--- config.mk ---
export PLATFORM = asap7
export DESIGN_NAME = cv32e41s_mult_issue
export DESIGN_NICKNAME = d
export VERILOG_FILES = /design/src/rtl/cv32e41s_pkg.sv /design/src/rtl/cv32e41s_mult_decode.sv /design/src/rtl/cv32e41s_mult_issue.sv
export SDC_FILE = /design/constraint.sdc
export NUM_CORES = 1
export LEC_CHECK = 0
export ABC_AREA = 1
export BUFFER_PORTS_ARGS = -buffer_cell BUFx2_ASAP7_75t_R
export CORE_MARGIN = 2
export CORE_UTILIZATION = 50
export CORNER = BC
export DETAILED_ROUTE_END_ITERATION = 10
export GPL_ROUTABILITY_DRIVEN = 0
export PLACE_DENSITY = 0.91
export SKIP_CTS_REPAIR_TIMING = 1
export SYNTH_ARGS = -nofsm -noshare
export SYNTH_HDL_FRONTEND = slang
export SYNTH_SLANG_ARGS = --single-unit
--- constraint.sdc ---
# times in ps, capacitances in fF
create_clock -name clk -period 460 [get_ports clk]
set_input_delay 23 -clock clk [delete_from_list [all_inputs] [get_ports clk]]
set_output_delay 23 -clock clk [all_outputs]
set_load 1 [all_outputs]
--- src/rtl/cv32e41s_pkg.sv ---
// Shared types for the multiplier issue slice: operator encoding, issue FSM states and RV32M funct3 codes.
package cv32e41s_pkg;

  typedef enum logic [0:0] {
    MUL_M32 = 1'b0,
    MUL_H   = 1'b1
  } mul_opcode_e;

  typedef enum logic [1:0] {
    MUL_ISSUE_IDLE = 2'd0,
    MUL_ISSUE_EXEC = 2'd1,
    MUL_ISSUE_WB   = 2'd2
  } mul_issue_state_e;

  localparam logic [2:0] FUNCT3_MUL    = 3'b000;
  localparam logic [2:0] FUNCT3_MULH   = 3'b001;
  localparam logic [2:0] FUNCT3_MULHSU = 3'b010;
  localparam logic [2:0] FUNCT3_MULHU  = 3'b011;

  // Only funct3 0..3 are multiplies; 4..7 (divide/remainder) are not handled here.
  function automatic logic funct3_is_mul(input logic [2:0] funct3);
    return !funct3[2];
  endfunction

endpackage

--- src/rtl/cv32e41s_mult_decode.sv ---
// Combinational funct3 decoder: multiplier operator, operand signedness and illegal flag.
module cv32e41s_mult_decode
  import cv32e41s_pkg::*;
(
  input  logic [2:0]  funct3_i,
  output mul_opcode_e operator_o,
  output logic [1:0]  signed_mode_o,
  output logic        illegal_o
);

  always_comb begin
    operator_o    = MUL_M32;
    signed_mode_o = '0;
    illegal_o     = 1'b0;
    case (funct3_i)
      FUNCT3_MUL: begin
        operator_o    = MUL_M32;
        signed_mode_o = 2'b00;
      end
      FUNCT3_MULH: begin
        operator_o    = MUL_H;
        signed_mode_o = 2'b11;
      end
      FUNCT3_MULHSU: begin
        operator_o    = MUL_H;
        signed_mode_o = 2'b01;
      end
      FUNCT3_MULHU: begin
        operator_o    = MUL_H;
        signed_mode_o = 2'b00;
      end
      default: illegal_o = 1'b1;
    endcase
  end

endmodule

--- src/rtl/cv32e41s_mult_issue.sv ---
// Multiplier issue stage: ID handshake, operand hold during EXEC, registered writeback slot, kill flush.
// Optional macro CV32E41S_MULT_ZERO_SHORTCUT_EN: zero operand bypasses the multiplier straight to WB.
module cv32e41s_mult_issue
  import cv32e41s_pkg::*;
#(
  parameter int unsigned RD_W = 5
) (
  input  logic            clk,
  input  logic            rst_n,
  input  logic            kill_i,

  input  logic            id_valid_i,
  output logic            id_ready_o,
  input  logic [2:0]      id_funct3_i,
  input  logic [31:0]     id_op_a_i,
  input  logic [31:0]     id_op_b_i,
  input  logic [RD_W-1:0] id_rd_i,

  output logic            mul_valid_o,
  output mul_opcode_e     mul_operator_o,
  output logic [1:0]      mul_signed_mode_o,
  output logic [31:0]     mul_op_a_o,
  output logic [31:0]     mul_op_b_o,
  input  logic [31:0]     mul_result_i,
  input  logic            mul_valid_i,
  output logic            mul_ready_o,
  input  logic            mul_ready_i,

  output logic            wb_valid_o,
  input  logic            wb_ready_i,
  output logic [31:0]     wb_result_o,
  output logic [RD_W-1:0] wb_rd_o
);

  mul_issue_state_e state_q, state_d;
  logic [2:0]       funct3_q, funct3_d;
  logic [31:0]      op_a_q, op_a_d;
  logic [31:0]      op_b_q, op_b_d;
  logic [31:0]      result_q, result_d;
  logic [RD_W-1:0]  rd_q, rd_d;

  logic             dec_illegal;
  logic             accept;
  logic             zero_op;
  logic             unused_mul_ready;

  cv32e41s_mult_decode u_decode (
    .funct3_i      (funct3_q),
    .operator_o    (mul_operator_o),
    .signed_mode_o (mul_signed_mode_o),
    .illegal_o     (dec_illegal)
  );

`ifdef CV32E41S_MULT_ZERO_SHORTCUT_EN
  assign zero_op = (id_op_a_i == '0) || (id_op_b_i == '0);
`else
  assign zero_op = 1'b0;
`endif

  // The result handshake completes on mul_valid_i alone; multiplier ready is not needed.
  assign unused_mul_ready = mul_ready_i;

  assign id_ready_o  = !kill_i && ((state_q == MUL_ISSUE_IDLE) ||
                                   ((state_q == MUL_ISSUE_WB) && wb_ready_i));
  assign mul_valid_o = !kill_i && (state_q == MUL_ISSUE_EXEC) && !dec_illegal;
  assign mul_ready_o = (state_q == MUL_ISSUE_EXEC);
  assign wb_valid_o  = !kill_i && (state_q == MUL_ISSUE_WB);
  assign mul_op_a_o  = op_a_q;
  assign mul_op_b_o  = op_b_q;
  assign wb_result_o = result_q;
  assign wb_rd_o     = rd_q;

  assign accept = id_valid_i && id_ready_o;

  always_comb begin
    state_d  = state_q;
    funct3_d = funct3_q;
    op_a_d   = op_a_q;
    op_b_d   = op_b_q;
    result_d = result_q;
    rd_d     = rd_q;

    if (kill_i) begin
      state_d = MUL_ISSUE_IDLE;
    end else begin
      case (state_q)
        MUL_ISSUE_IDLE: ;
        MUL_ISSUE_EXEC: begin
          if (mul_valid_i) begin
            result_d = mul_result_i;
            state_d  = MUL_ISSUE_WB;
          end
        end
        MUL_ISSUE_WB: begin
          if (wb_ready_i) state_d = MUL_ISSUE_IDLE;
        end
        default: state_d = MUL_ISSUE_IDLE;
      endcase
    end

    // accept is only possible from IDLE or a draining WB, so one capture path serves both
    if (accept) begin
      funct3_d = id_funct3_i;
      op_a_d   = id_op_a_i;
      op_b_d   = id_op_b_i;
      rd_d     = id_rd_i;
      if (!funct3_is_mul(id_funct3_i) || zero_op) begin
        result_d = '0;
        state_d  = MUL_ISSUE_WB;
      end else begin
        state_d  = MUL_ISSUE_EXEC;
      end
    end
  end

  always_ff @(posedge clk) begin
    if (!rst_n) begin
      state_q  <= MUL_ISSUE_IDLE;
      funct3_q <= '0;
      op_a_q   <= '0;
      op_b_q   <= '0;
      result_q <= '0;
      rd_q     <= '0;
    end else begin
      state_q  <= state_d;
      funct3_q <= funct3_d;
      op_a_q   <= op_a_d;
      op_b_q   <= op_b_d;
      result_q <= result_d;
      rd_q     <= rd_d;
    end
  end

endmodule

# Yosys cells after proc, flatten, opt, wreduce, memory -nomap -nowiden
# Index checks and enable logic that the tools add are counted.
# word_totals
reg_bits	106
latchBits	0
ram_bits	0
mem_bits_ro	0
elab_cells	40
n_memories	0
# classes
addsub	0
mul	0
n_div	0
n_lt_le_gt_ge	0
eq_ne	8
shift	0
n_mux	13
bitwise_logic	0
n_reduce_logical	13
# ops
op	count
$mux W32	5
$mux W2	5
$eq A3 B2 Y1 const B	2
$logic_and A1 B1 Y1	6
$pmux W2 S3	1
$ne A4 B3 Y1 const B	1
$ne A4 B4 Y1 const B	1
$pmux W2 S2	1
$reduce_or A4 Y1	1
$eq A3 B1 Y1 const B	1
$logic_not A3 Y1	1
$ne A3 B3 Y1 const B	1
$reduce_and A3 Y1	1
$reduce_or A3 Y1	1
$eq A2 B1 Y1 const B	1
$eq A2 B2 Y1 const B	1
$logic_not A2 Y1	1
$logic_not A1 Y1	1
$logic_or A1 B1 Y1	1
$mux W1	1

# Logic depth before layout (Yosys ltp)
# Gate-level depths: netlist of run 1.
# depth
ltp_word	7
depth_mapped	10
depth_no_buf	7

# Cells and area by module
# A second synthesis of run 1 with hierarchy kept.
# unflattened
cells_unflattened	635
area_unflattened_um2	82.669
# by_module_without_submodules
mod	instances	cells_each	area_each_um2	seq_area_each_um2
cv32e41s_mult_issue	1	627	81.998	30.910
cv32e41s_mult_decode	1	8	0.671	0.000

# Worst setup path after synthesis of run 1
# No wires, ideal clock.
# synth_timing
kind	register to register
startpoint	register state_q[1]
endpoint	register op_b_q[16], in the netlist mul_op_b_o[16]
setup_ps	15.4
t_arrival_ps	157.0
required_ps	444.6
setup_slack_ps	287.6
stages_incl_launch_ff	11
n_path_buf	3
synth_period_minus_slack_ps	172.4
path_cell_list	DFFHQNx1 BUFx6f NOR2x2 INVx3 NAND2x2 INVx4 NAND2x2 BUFx12f BUFx12f AND2x4 NOR2x2
# synth_between
elab_chain_len	5
elab_cells_between_ends	6
classes_between	1 x eq/ne; 5 x reduce/logical
# synth_lines
element	line	source
start, declared	cv32e41s_mult_issue.sv:35	mul_issue_state_e state_q, state_d;
start signal, assigned	cv32e41s_mult_issue.sv:125	state_q <= state_d;
$eq A2 B2 Y1	cv32e41s_mult_issue.sv:64	((state_q == MUL_ISSUE_WB) && wb_ready_i));
$logic_and A1 B1 Y1	cv32e41s_mult_issue.sv:64	
$logic_or A1 B1 Y1 *	cv32e41s_mult_issue.sv:63	assign id_ready_o = !kill_i && ((state_q == MUL_ISSUE_IDLE) ||
$logic_and A1 B1 Y1 *	cv32e41s_mult_issue.sv:63	
net id_ready_o	cv32e41s_mult_issue.sv:13	output logic id_ready_o,
$logic_and A1 B1 Y1 *	cv32e41s_mult_issue.sv:73	assign accept = id_valid_i && id_ready_o;
end signal, assigned	cv32e41s_mult_issue.sv:128	op_b_q <= op_b_d;
end, declared	cv32e41s_mult_issue.sv:38	logic [31:0] op_b_q, op_b_d;
# Mark *: on every way through the listed nets, which the timed path passes. The rest lies on a longest branch.
# A chain may end at the register's enable or synchronous reset.

# Final worst setup path of run 1
# layout_timing
startpoint	register state_q[1]
endpoint	register op_a_q[9], in the netlist mul_op_a_o[9]
# layout_between
elab_chain_len	5
elab_cells_between_ends	6
classes_between	1 x eq/ne; 5 x reduce/logical
# layout_lines
element	line	source
$eq A2 B2 Y1	cv32e41s_mult_issue.sv:64	
$logic_and A1 B1 Y1	cv32e41s_mult_issue.sv:64	
$logic_or A1 B1 Y1 *	cv32e41s_mult_issue.sv:63	
$logic_and A1 B1 Y1 *	cv32e41s_mult_issue.sv:63	
$logic_and A1 B1 Y1 *	cv32e41s_mult_issue.sv:73	
end signal, assigned	cv32e41s_mult_issue.sv:127	op_a_q <= op_a_d;
end, declared	cv32e41s_mult_issue.sv:37	logic [31:0] op_a_q, op_a_d;
# Every way passes the cells marked *; elsewhere a longest branch is shown, timed or not.

==> results by group, run 1 <==
Status
  • Status: complete, but fails checks
  • Violated checks: max-slew violations

Synthesis
  • Seq/Total Area, Yosys: approximately two fifths
  • Synth Flop Type: DFFHQNx1
  • Yosys reg bits: 106
  • Netlist Area Pre-Place: 78.2 sq um
  • Syn Area/Cell: between 0.1 and 0.15 sq um
  • Synth top area cells: DFFHQNx1 40%, NOR2x1 15%, OAI21x1 11%
  • Post-synthesis compound-gate area fraction: between 10% and 20%
  • Synth Net Count: between 700 and 800
  • Post-synth ARST share: 0%
  • Largest family of logic cells by synthesized area: simple AND/OR/NAND/NOR gates
  • Yosys warns: 1
  • Most instantiated cells after synthesis: 130 x NOR2x1, 111 x INVx1, 106 x DFFHQNx1
  • Yosys cell types: 25
  • Area fraction of the dominant cell type after synthesis: between 30% and 40%
  • Simple-gate share of the synthesized area: 30.8%
  • Most numerous cell in the Yosys netlist: NOR2x1
  • Syn Inst Count: approximately 630
  • Post-synth top area cell: DFFHQNx1
  • Adder-Cell Fraction of Synth Area: 0%
  • Post-synthesis xor/xnor area fraction: 0%

Setup path
  • Critical Path AT: around 400 ps
  • CP Data Required Time: about 500 ps
  • Reg-to-Reg Start: state_q[1]
  • Reg2reg setup slack: between 90 and 100 ps
  • Crit. End Element: register
  • WS Path Type: register to register
  • Critical Path Fanout Max: roughly 120
  • Worst reg-to-reg path cell count: 8
  • RR Endpoint: mul_op_a_o[9]
  • Worst Setup Start Kind: register

Placement
  • Pre-CTS WS: around 190 ps
  • IO Port Bufs: approximately 220
  • Post-DP HPWL: roughly 1.3 mm

Clock network
  • CTS sink cnt: around 110
  • CTS Buf Count: 9
  • Reg clk slew, reported paths: ~22 ps
  • Worst-Skew Late Latency: 49 ps
  • H-tree Lvls: 3
  • CTS tree: built
  • Root Buffer: BUFx4
  • Clock buffer depth: 2

GRT
  • Vias in the first global route: 5,042
  • Total GRT Usage: between 7 and 8%
  • Largest net degree at the start of global routing: 125
  • Remaining global-route overflow: 0
  • First-pass GRT wire length: between 2 and 3 mm

STA
  • RSZ-0062 raised after global routing: false
  • Fin Setup TNS: 0 ps
  • Count of pins over their slew limit: 47
  • Setup Skew: about 2.6 ps
  • # setup viols final: 0
  • Minimum clock period: ~360 ps
  • Final number of hold-violating endpoints: 0
  • Final WS setup: 99.8 ps
  • Max Fclk: ~2800 MHz
  • Slew HR: -11.3%
  • Worst-margin pin slew: ~360 ps
  • Period utilisation layout: roughly four fifths

Power
  • Sequential share of power: between 40% and 50%
  • Pwr Density: 7640 mW/mm^2
  • Net Sw Frac: ~29%
  • Sw Pwr: between 200 and 250 uW
  • Comb pwr share: a little over a quarter
  • Lkg Pwr: roughly 64 nW
  • P_int: around 580 uW
  • Power share of the clock group: between 20% and 30%
  • Final total power: 816 uW
  • Peak supply drop: between 0.002 and 0.0025 V

Route
  • Initial DRC count: between 200 and 250
  • Routed Antenna Nets: 0
  • Final WL: around 2.2 mm
  • M3 WL post-DR: approximately 1 mm
  • DRT Pass-1 Iters: 4
  • Vias/cell: 6.01
  • Wire length on M2: 668 um
  • DR WL/cell: 2.04 um
  • Post-route DRC: 0
  • M4 wire length: 360 um
  • Via count: approximately 6.5k

Floorplanning
  • IO Count: about 220
  • Core region area: roughly 150 sq um
  • Rows: 45
  • Initial Util: between 50% and 60%
  • Chip Height: approximately 17 um
  • Die area: 273 sq um
  • Die Wd: between 15 and 20 um

Finish
  • Layout cell share with drive strength beyond 1: between 50% and 60%
  • Fin nets: between 1k and 1.5k
  • Area grow syn2layout: 36.5%
  • Ant. Diodes: 0

Hold path
  • HP Class: primary input to register
  • Hold_sp: wb_ready_i
  • Hold EP: state_q[0]
  • WHS Path Cells: 4

Job
  • Max_cap viols: 0
[layer usage]
| metal | vias to the layer above | global-route usage (%) | part of all wire [%] |
|---|---|---|---|
| M5 | 2 | 4.47 | 7.8 |
| M4 | 127 | 6.93 | 16 |
| M6 | 0 | 0 | 0 |
| M3 | 500 | 11.9 | 46 |
| M1 | 2618 | - | - |
| M2 | 3299 | 14.6 | 30 |
| M7 | - | 0 | 0 |
[registers in the layout, indices dropped and copies added, names as in the netlist]
name,cells
mul_op_a_o,32
mul_op_b_o,32
wb_result_o,32
wb_rd_o,5
funct3_q,3
state_q,2
[layout by cell type (no fill, tap or decap)]
| master | count |
|---|---|
| BUFx12 | 1 |
| BUFx3 | 2 |
| OAI21x1 | 73 |
| NAND2x1 | 4 |
| INVx1 | 111 |
| AND2x2 | 63 |
| AND4x1 | 1 |
| BUFx24 | 1 |
| NAND2x2 | 3 |
| NOR2x1 | 129 |
| AND3x1 | 33 |
| AND2x4 | 10 |
| INVx4 | 1 |
| BUFx2 | 392 |
| AOI21x1 | 35 |
| OR4x1 | 2 |
| OA21x2 | 1 |
| INVx3 | 3 |
| CKINVDCx5p33 | 1 |
| BUFx6f | 2 |
| NOR3x1 | 1 |
| BUFx4 | 9 |
| AO21x1 | 2 |
| DFFHQNx1 | 106 |
| INVx5 | 1 |
| NOR2x2 | 12 |
[through the flow]
step	hold WS [ps]	std cells	cell area, sq um	util (%)
3_3_place_gp	39.2	898	91.8	60.8
2_1_floorplan	25.8	629	78.2	-
6_report	1.53	1089	107	70.8
5_1_grt	0.0127	1089	107	70.8
4_1_cts	-17.3	913	93.9	62.3
3_5_place_dp	39.7	898	91.8	60.8
[power by group through the flow]
stage	Clock, mW	Sequential (mW)	Combinational [mW]
3_5_place_dp	0	0.394	0.170
2_1_floorplan	0	0.393	0.125
4_1_cts	0.222	0.381	0.170
5_1_grt	0.231	0.383	0.219
3_3_place_gp	0	0.395	0.168
6_report	0.220	0.382	0.213
[cell families (layout without fill, tap and decap cells)]
| kind of cell | Yosys count | in the layout |
|---|---|---|
| AO/OA/AOI/OAI | 111 | 111 |
| buffers and inverters | 154 | 524 |
| flip-flops | 106 | 106 |
| AND/OR/NAND/NOR | 258 | 258 |
[worst max-delay path, stage by stage (launching register included)]
cell and delay (ps):
DFFHQNx1 60, NOR2x2 19, INVx3 12, NAND2x2 9, INVx4 7, NAND2x2 21, BUFx6f 36, AND2x2 62
NOR2x1 11
[how the worst max path moves through the flow]
stage,from,to,slack (ps),cells after the start
after floorplan,state_q[1],mul_op_b_o[16],288,10
after global placement,state_q[1],mul_op_a_o[3],194,8
after detailed placement,state_q[1],mul_op_b_o[14],188,8
after CTS,state_q[1],mul_valid_o,166,4
after global routing,state_q[1],mul_op_b_o[10],146,8
final,state_q[1],mul_op_a_o[9],100,8
[final cells by class]
cell class / instances / area, sq um
Tap cell: 90 / 2.62
Fill cell: 596 / 44.1
Clock inverter: 4 / 0.569
Sequential cell: 106 / 30.9
Inverter: 113 / 5.02
Clock buffer: 11 / 1.59
Multi-Input combinational cell: 369 / 37.0
Timing Repair Buffer: 396 / 29.0
Note: power is estimated with default switching activity, not from simulation.
==> inputs of run 2 (changes only) <==
--- a/config.mk
+++ b/config.mk
@@ -5,14 +5,14 @@
 export SDC_FILE = /design/constraint.sdc
 export NUM_CORES = 1
 export LEC_CHECK = 0
-export ABC_AREA = 1
+export ABC_AREA = 0
 export BUFFER_PORTS_ARGS = -buffer_cell BUFx2_ASAP7_75t_R
 export CORE_MARGIN = 2
-export CORE_UTILIZATION = 50
+export CORE_UTILIZATION = 49
 export CORNER = BC
 export DETAILED_ROUTE_END_ITERATION = 10
 export GPL_ROUTABILITY_DRIVEN = 0
-export PLACE_DENSITY = 0.91
+export PLACE_DENSITY = 0.93
 export SKIP_CTS_REPAIR_TIMING = 1
 export SYNTH_ARGS = -nofsm -noshare
 export SYNTH_HDL_FRONTEND = slang
==> constraint.sdc (replaced) <==
# times in ps, capacitances in fF
create_clock -name clk -period 350 [get_ports clk]
set_input_delay 17.5 -clock clk [delete_from_list [all_inputs] [get_ports clk]]
set_output_delay 17.5 -clock clk [all_outputs]
set_load 1 [all_outputs]
==> run 2 against run 1 <==
Compared with the run above:
- the flow now finishes without violations
- clock-buffer cell count up 4
- sequential cell count unchanged
- setup slack better by 12 ps
- critical path type unchanged
- via count down 18%
- critical endpoint is now wb_result_o[7]
- total power up 17%
- wire length down 20%
- final area down 19%
- die area down 14%
- clock skew up 0.88 ps
==> results by group, run 2 <==
Clock network
  • H-tree Lvls: 3 (unchanged)
  • CTS sink cnt: 106 (unchanged)
  • CTS tree: built
  • Root Buffer: BUFx4
  • Reg clk slew, reported paths: 22 ps (about the same)
  • Clock buffer depth: 2 (unchanged)
  • CTS Buf Count: 9 (unchanged)
  • Worst-Skew Late Latency: 49 ps (about the same)

GRT
  • Vias in the first global route: 4,797 (-4.9%)
  • Largest net degree at the start of global routing: 76 (-39%)
  • Total GRT Usage: 8.19% (+0.66 points)
  • Remaining global-route overflow: 0 (unchanged)
  • First-pass GRT wire length: 2.43 mm (-5.2%)

Synthesis
  • Post-synth top area cell: DFFHQNx1
  • Area fraction of the dominant cell type after synthesis: 49.6% (+10 points)
  • Adder-Cell Fraction of Synth Area: 0% (unchanged)
  • Largest family of logic cells by synthesized area: compound AO/OA/AOI/OAI gates
  • Yosys warns: 1 (unchanged)
  • Most instantiated cells after synthesis: 108 x INVx1, 106 x DFFHQNx1, 103 x OA211x2
  • Syn Area/Cell: 0.130 sq um (+4.3%)
  • Most numerous cell in the Yosys netlist: INVx1
  • Synth Flop Type: DFFHQNx1
  • Yosys cell types: 21 (-16%)
  • Netlist Area Pre-Place: 62.4 sq um (-20%)
  • Post-synthesis xor/xnor area fraction: 0.257% (+0.26 points)
  • Seq/Total Area, Yosys: 49.6% (+10 points)
  • Syn Inst Count: 481 (-24%)
  • Simple-gate share of the synthesized area: 17.1% (-14 points)
  • Synth top area cells: DFFHQNx1 50%, OA211x2 19%, OR2x2 9.8%
  • Synth Net Count: 592 (-20%)
  • Post-synth ARST share: 0% (unchanged)
  • Post-synthesis compound-gate area fraction: 20.6% (+4.2 points)
  • Yosys reg bits: 106 (unchanged)

Setup path
  • Crit. End Element: register
  • Critical Path AT: 286 ps (-112 ps)
  • WS Path Type: register to register
  • Critical Path Fanout Max: 37 (-70%)
  • CP Data Required Time: 397 ps (-101 ps)
  • Worst Setup Start Kind: register

STA
  • Fin Hold WS: 3.49 ps (+1.96 ps)
  • Worst-margin pin slew: 219 ps (-137 ps)
  • Setup Skew: 3.47 ps (+0.882 ps)
  • # setup viols final: 0 (unchanged)
  • Slew HR: 31.5% (+43 points)
  • Final number of hold-violating endpoints: 0 (unchanged)
  • Count of pins over their slew limit: 0 (-100%)
  • RSZ-0062 raised after global routing: false
  • Period utilisation layout: 68.2% (-10 points)
  • Fin Setup TNS: 0 ps (unchanged)
  • Minimum clock period: 239 ps (-122 ps)
  • Max Fclk: 4190 MHz (+51%)

Finish
  • Commonest cells after routing, fill and taps aside: 303 x BUFx2, 108 x INVx1, 106 x DFFHQNx1
  • Ant. Diodes: 0 (unchanged)
  • Fin nets: 875 (-21%)
  • Commonest non-fill, non-tap cell in the layout: BUFx2
  • Area grow syn2layout: 38.2%
  • Layout cell share with drive strength beyond 1: 65.6% (+15 points)

Power
  • Pwr Density: 11,100 mW/mm^2 (+45%)
  • Final total power: 955 uW (+17%)
  • Peak supply drop: 0.00888 V (+270%)
  • Lkg Pwr: 56.1 nW (-12%)

Placement
  • Post-DP HPWL: 1.27 mm (-3.9%)
  • IO Port Bufs: 217 (unchanged)

Floorplanning
  • Initial Util: 50.4% (-1.4 points)
  • Core region area: 124 sq um (-18%)
  • Die area: 234 sq um (-14%)
  • Rows: 41 (-8.9%)
  • Chip Height: 15.3 um (-7.4%)
  • Die Wd: 15.3 um (-7.4%)
  • IO Count: 219 (unchanged)

Route
  • DRT Pass-1 Iters: 5 (+1)
  • Vias/cell: 6.33 (+5.3%)
  • Via count: 5,380 (-18%)
  • Final WL: 1.77 mm (-20%)
  • Routed Antenna Nets: 0 (unchanged)
  • Initial DRC count: 181 (-26%)
  • DR WL/cell: 2.09 um (+2.1%)
  • Post-route DRC: 0 (unchanged)

Hold path
  • HP Class: primary input to register

Status
  • Status: finished, final reports clean

Job
  • Max_cap viols: 0 (unchanged)
## run 2: where the power goes
part / total, mW / leakage, nW / internal (mW) / switching [mW]
combinational: 0.174 / 37.2 / 0.104 / 0.0699
clock: 0.285 / 1.63 / 0.140 / 0.145
sequential: 0.495 / 17.3 / 0.486 / 0.00950
## run 2: final timing paths
kind                               startpoint             end  slack (ps)  cells past startpoint
worst max-delay path               state_q[0]  wb_result_o[7]         111                      5
worst min register to register  mul_op_b_o[0]   mul_op_b_o[0]          51                      2
worst max register to register     state_q[0]  wb_result_o[7]         111                      5
worst min-delay path            id_op_b_i[21]  mul_op_b_o[21]           3                      3
## run 2: kinds of logic after synthesis
family                 count (synthesis)
buffers and inverters                143
XOR/XNOR                               1
flip-flops                           106
AND/OR/NAND/NOR                      120
AO/OA/AOI/OAI                        111
## run 2: layer usage
layer  vias to the layer above  global-route usage, %  wire length, um
M1                        2101                      -                -
M2                        2728                   15.2              552
M3                         423                   14.6              789
M4                         128                   5.96              272
M5                           0                   5.19              159
M6                           0                      0                0
M7                           -                      0                0
## run 2: final cells by class
type / count / area (sq um)
clock buffer: 15 / 1.97
inverter: 109 / 4.80
fill: 548 / 37.6
multi-input combinational: 232 / 23.7
timing repair buffer: 306 / 22.4
tap: 82 / 2.39
sequential: 106 / 30.9
## run 2: critical path, stage by stage, from the launching register on
cell      delay [ps]
DFFHQNx1          62
INVx3             11
OR4x1             28
BUFx3             33
OA21x2            46
OA211x2           46
## run 2: stage by stage
step                      setup slack [ps]  cell area (sq um)  util, %  std cells
after floorplan                        169               62.4        -        481
after global placement                 119               78.1     63.1        751
after detailed placement               117               78.1     63.1        751
after CTS                              119               80.1     64.7        766
after global routing                   109               86.2     69.6        850
final                                  111               86.2     69.6        850
==> inputs of run 3 (changes only) <==
--- a/config.mk
+++ b/config.mk
@@ -5,14 +5,14 @@
 export SDC_FILE = /design/constraint.sdc
 export NUM_CORES = 1
 export LEC_CHECK = 0
-export ABC_AREA = 0
+export ABC_AREA = 1
 export BUFFER_PORTS_ARGS = -buffer_cell BUFx2_ASAP7_75t_R
 export CORE_MARGIN = 2
-export CORE_UTILIZATION = 49
+export CORE_UTILIZATION = 47
 export CORNER = BC
 export DETAILED_ROUTE_END_ITERATION = 10
 export GPL_ROUTABILITY_DRIVEN = 0
-export PLACE_DENSITY = 0.93
+export PLACE_DENSITY = 0.9
 export SKIP_CTS_REPAIR_TIMING = 1
 export SYNTH_ARGS = -nofsm -noshare
 export SYNTH_HDL_FRONTEND = slang
==> constraint.sdc (replaced) <==
# times in ps, capacitances in fF
create_clock -name clk -period 214 [get_ports clk]
set_input_delay 10.7 -clock clk [delete_from_list [all_inputs] [get_ports clk]]
set_output_delay 10.7 -clock clk [all_outputs]
set_load 1 [all_outputs]
==> run 3 against run 2 <==
Compared with the run above:
- the flow now finishes with violations (negative hold slack)
- final cell count rose by 33%
- via count rose by 24%
- worst hold slack got worse by 32 ps
- wire length rose by 26%
- global-route usage fell by 0.74 points
- combinational power rose to 2.7 times the previous value
==> results by group, run 3 (synthesized netlist as in run 1, its figures left out) <==
Clock network
  • H-tree Lvls: 3 (unchanged)
  • Reg clk slew, reported paths: 29 ps (+7 ps)
  • Worst-Skew Late Latency: 51 ps (+2 ps)
  • Root Buffer: BUFx4
  • CTS tree: built
  • Clock buffer depth: 2 (unchanged)
  • CTS Buf Count: 9 (unchanged)
  • CTS sink cnt: 106 (unchanged)

Setup path
  • Critical Path Fanout Max: 52 (+41%)
  • CP Data Required Time: 258 ps (-139 ps)
  • Critical Path AT: 256 ps (-29 ps)
  • Crit. End Element: register
  • Worst Setup Start Kind: register
  • WS Path Type: register to register

STA
  • Count of pins over their slew limit: 0 (unchanged)
  • Slew HR: 71.8% (+40 points)
  • Final number of hold-violating endpoints: 57 (+57)
  • Fin Hold WS: -28.7 ps (-32.2 ps)
  • Worst-margin pin slew: 90.1 ps (-129 ps)
  • Period utilisation layout: 99.0% (+31 points)
  • Fin Setup TNS: 0 ps (unchanged)
  • Max Fclk: 4720 MHz (+13%)
  • Minimum clock period: 212 ps (-26.8 ps)
  • # setup viols final: 0 (unchanged)
  • Setup Skew: 3.52 ps (+0.0514 ps)

Floorplanning
  • Rows: 47 (+15%)
  • Initial Util: 48.2% (-2.2 points)
  • Die area: 286 sq um (+22%)
  • Die Wd: 16.9 um (+11%)
  • IO Count: 219 (unchanged)
  • Core region area: 162 sq um (+31%)
  • Chip Height: 16.9 um (+11%)

Power
  • Peak supply drop: 0.00812 V (-8.6%)
  • Lkg Pwr: 69.2 nW (+23%)
  • Pwr Density: 16,900 mW/mm^2 (+53%)

Hold path
  • HP Class: primary input to register

GRT
  • Remaining global-route overflow: 0 (unchanged)
  • M2 Usage GRT: 14.8% (-0.34 points)
  • Vias in the first global route: 5,297 (+10%)
  • Largest net degree at the start of global routing: 53 (-30%)
  • Grt peak-use layer: M2
  • First-pass GRT wire length: 2.70 mm (+11%)
  • M4 GRT Util: 6.28% (+0.32 points)
  • Total GRT Usage: 7.45% (-0.74 points)
  • M3 Use GR: 12.1% (-2.5 points)

Route
  • Via count: 6,646 (+24%)
  • Vias/cell: 5.89 (-7.0%)
  • Post-route DRC: 0 (unchanged)
  • Initial DRC count: 98 (-46%)
  • Final WL: 2.24 mm (+26%)
  • DR WL/cell: 1.98 um (-4.9%)
  • DRT Pass-1 Iters: 4 (-1)
  • Routed Antenna Nets: 0 (unchanged)

Placement
  • Post-DP HPWL: 1.42 mm (+11%)
  • IO Port Bufs: 217 (unchanged)
  • Post-DP Area: 94.0 sq um (+20%)
  • Placed insts: 913 (+22%)

Finish
  • Fin nets: 1,141 (+30%)
  • Design area: 112 sq um (+30%)
  • Commonest non-fill, non-tap cell in the layout: BUFx2
  • Final std cells w/o fill: 1,129 (+33%)
  • Commonest cells after routing, fill and taps aside: 405 x BUFx2, 129 x NOR2x1, 111 x INVx1
  • Layout cell share with drive strength beyond 1: 52.1% (-14 points)
  • Ant. Diodes: 0 (unchanged)
  • Area grow syn2layout: 43.0%
  • FILL cells: 671 (+22%)

Status
  • Status: complete, but fails checks
  • Violated checks: negative hold slack

Job
  • Max_cap viols: 0 (unchanged)
run 3: cell types whose count changed in the layout (fill, tap and decap cells not counted), sizes merged, moves of 3 or more:
cell and delta:
OA21 -3, BUF +122, AOI21 +34, OA211 -103
AND2 +70, INV +6, OR2 -70, OAI21 +72
NAND2 -27, AND3 +27, NOR2 +140
run 3: layout make-up:
class	instances	area (sq um)	area share (%)
timing repair buffer	431	33.0	29.5
sequential	106	30.9	27.6
clock buffer	12	2.23	1.99
multi-input combinational	369	37.1	33.1
inverter	113	5.02	4.48
tap	94	2.74	2.45
clock inverter	4	0.919	0.821
run 3: metrics by stage:
stage               power [mW]  util (%)  setup WS, ps
floorplan                 1.11         -          41.6
finish                    1.89      68.9          2.11
CTS                       1.79      59.8         -28.8
global placement          1.21      57.9          26.7
detailed placement        1.22      57.9          25.3
global route              1.93      68.9         -4.70
run 3: critical path, stage by stage (launching register included):
cell and delay [ps]:
DFFHQNx1 42, INVx1 17, NOR2x1 17, NAND2x2 14
INVx4 7, NAND2x2 20, BUFx24 29, OAI21x1 16
NOR2x2 8, BUFx2 14
run 3: final timing paths:
check,start,to,slack (ps),cells after the start
setup / recovery,state_q[0],mul_op_b_o[22],2,9
hold reg to reg,wb_result_o[12],wb_result_o[12],48,3
hold / removal,id_op_b_i[3],mul_op_b_o[3],-29,3
setup reg to reg,state_q[0],mul_op_b_o[22],2,9
run 3: power breakdown:
part | leakage [nW] | internal (mW) | switching (mW)
sequential | 17.3 | 0.794 | 0.0271
clock | 2.47 | 0.308 | 0.298
combinational | 49.5 | 0.250 | 0.212
total | 69.2 | 1.35 | 0.538
run 3: routing by layer:
layer / wire length, um / vias up
M2: 741 / 3381
M5: 142 / 0
M1: - / 2689
M4: 324 / 120
M6: 0 / 0
M7: 0 / -
M3: 1030 / 456
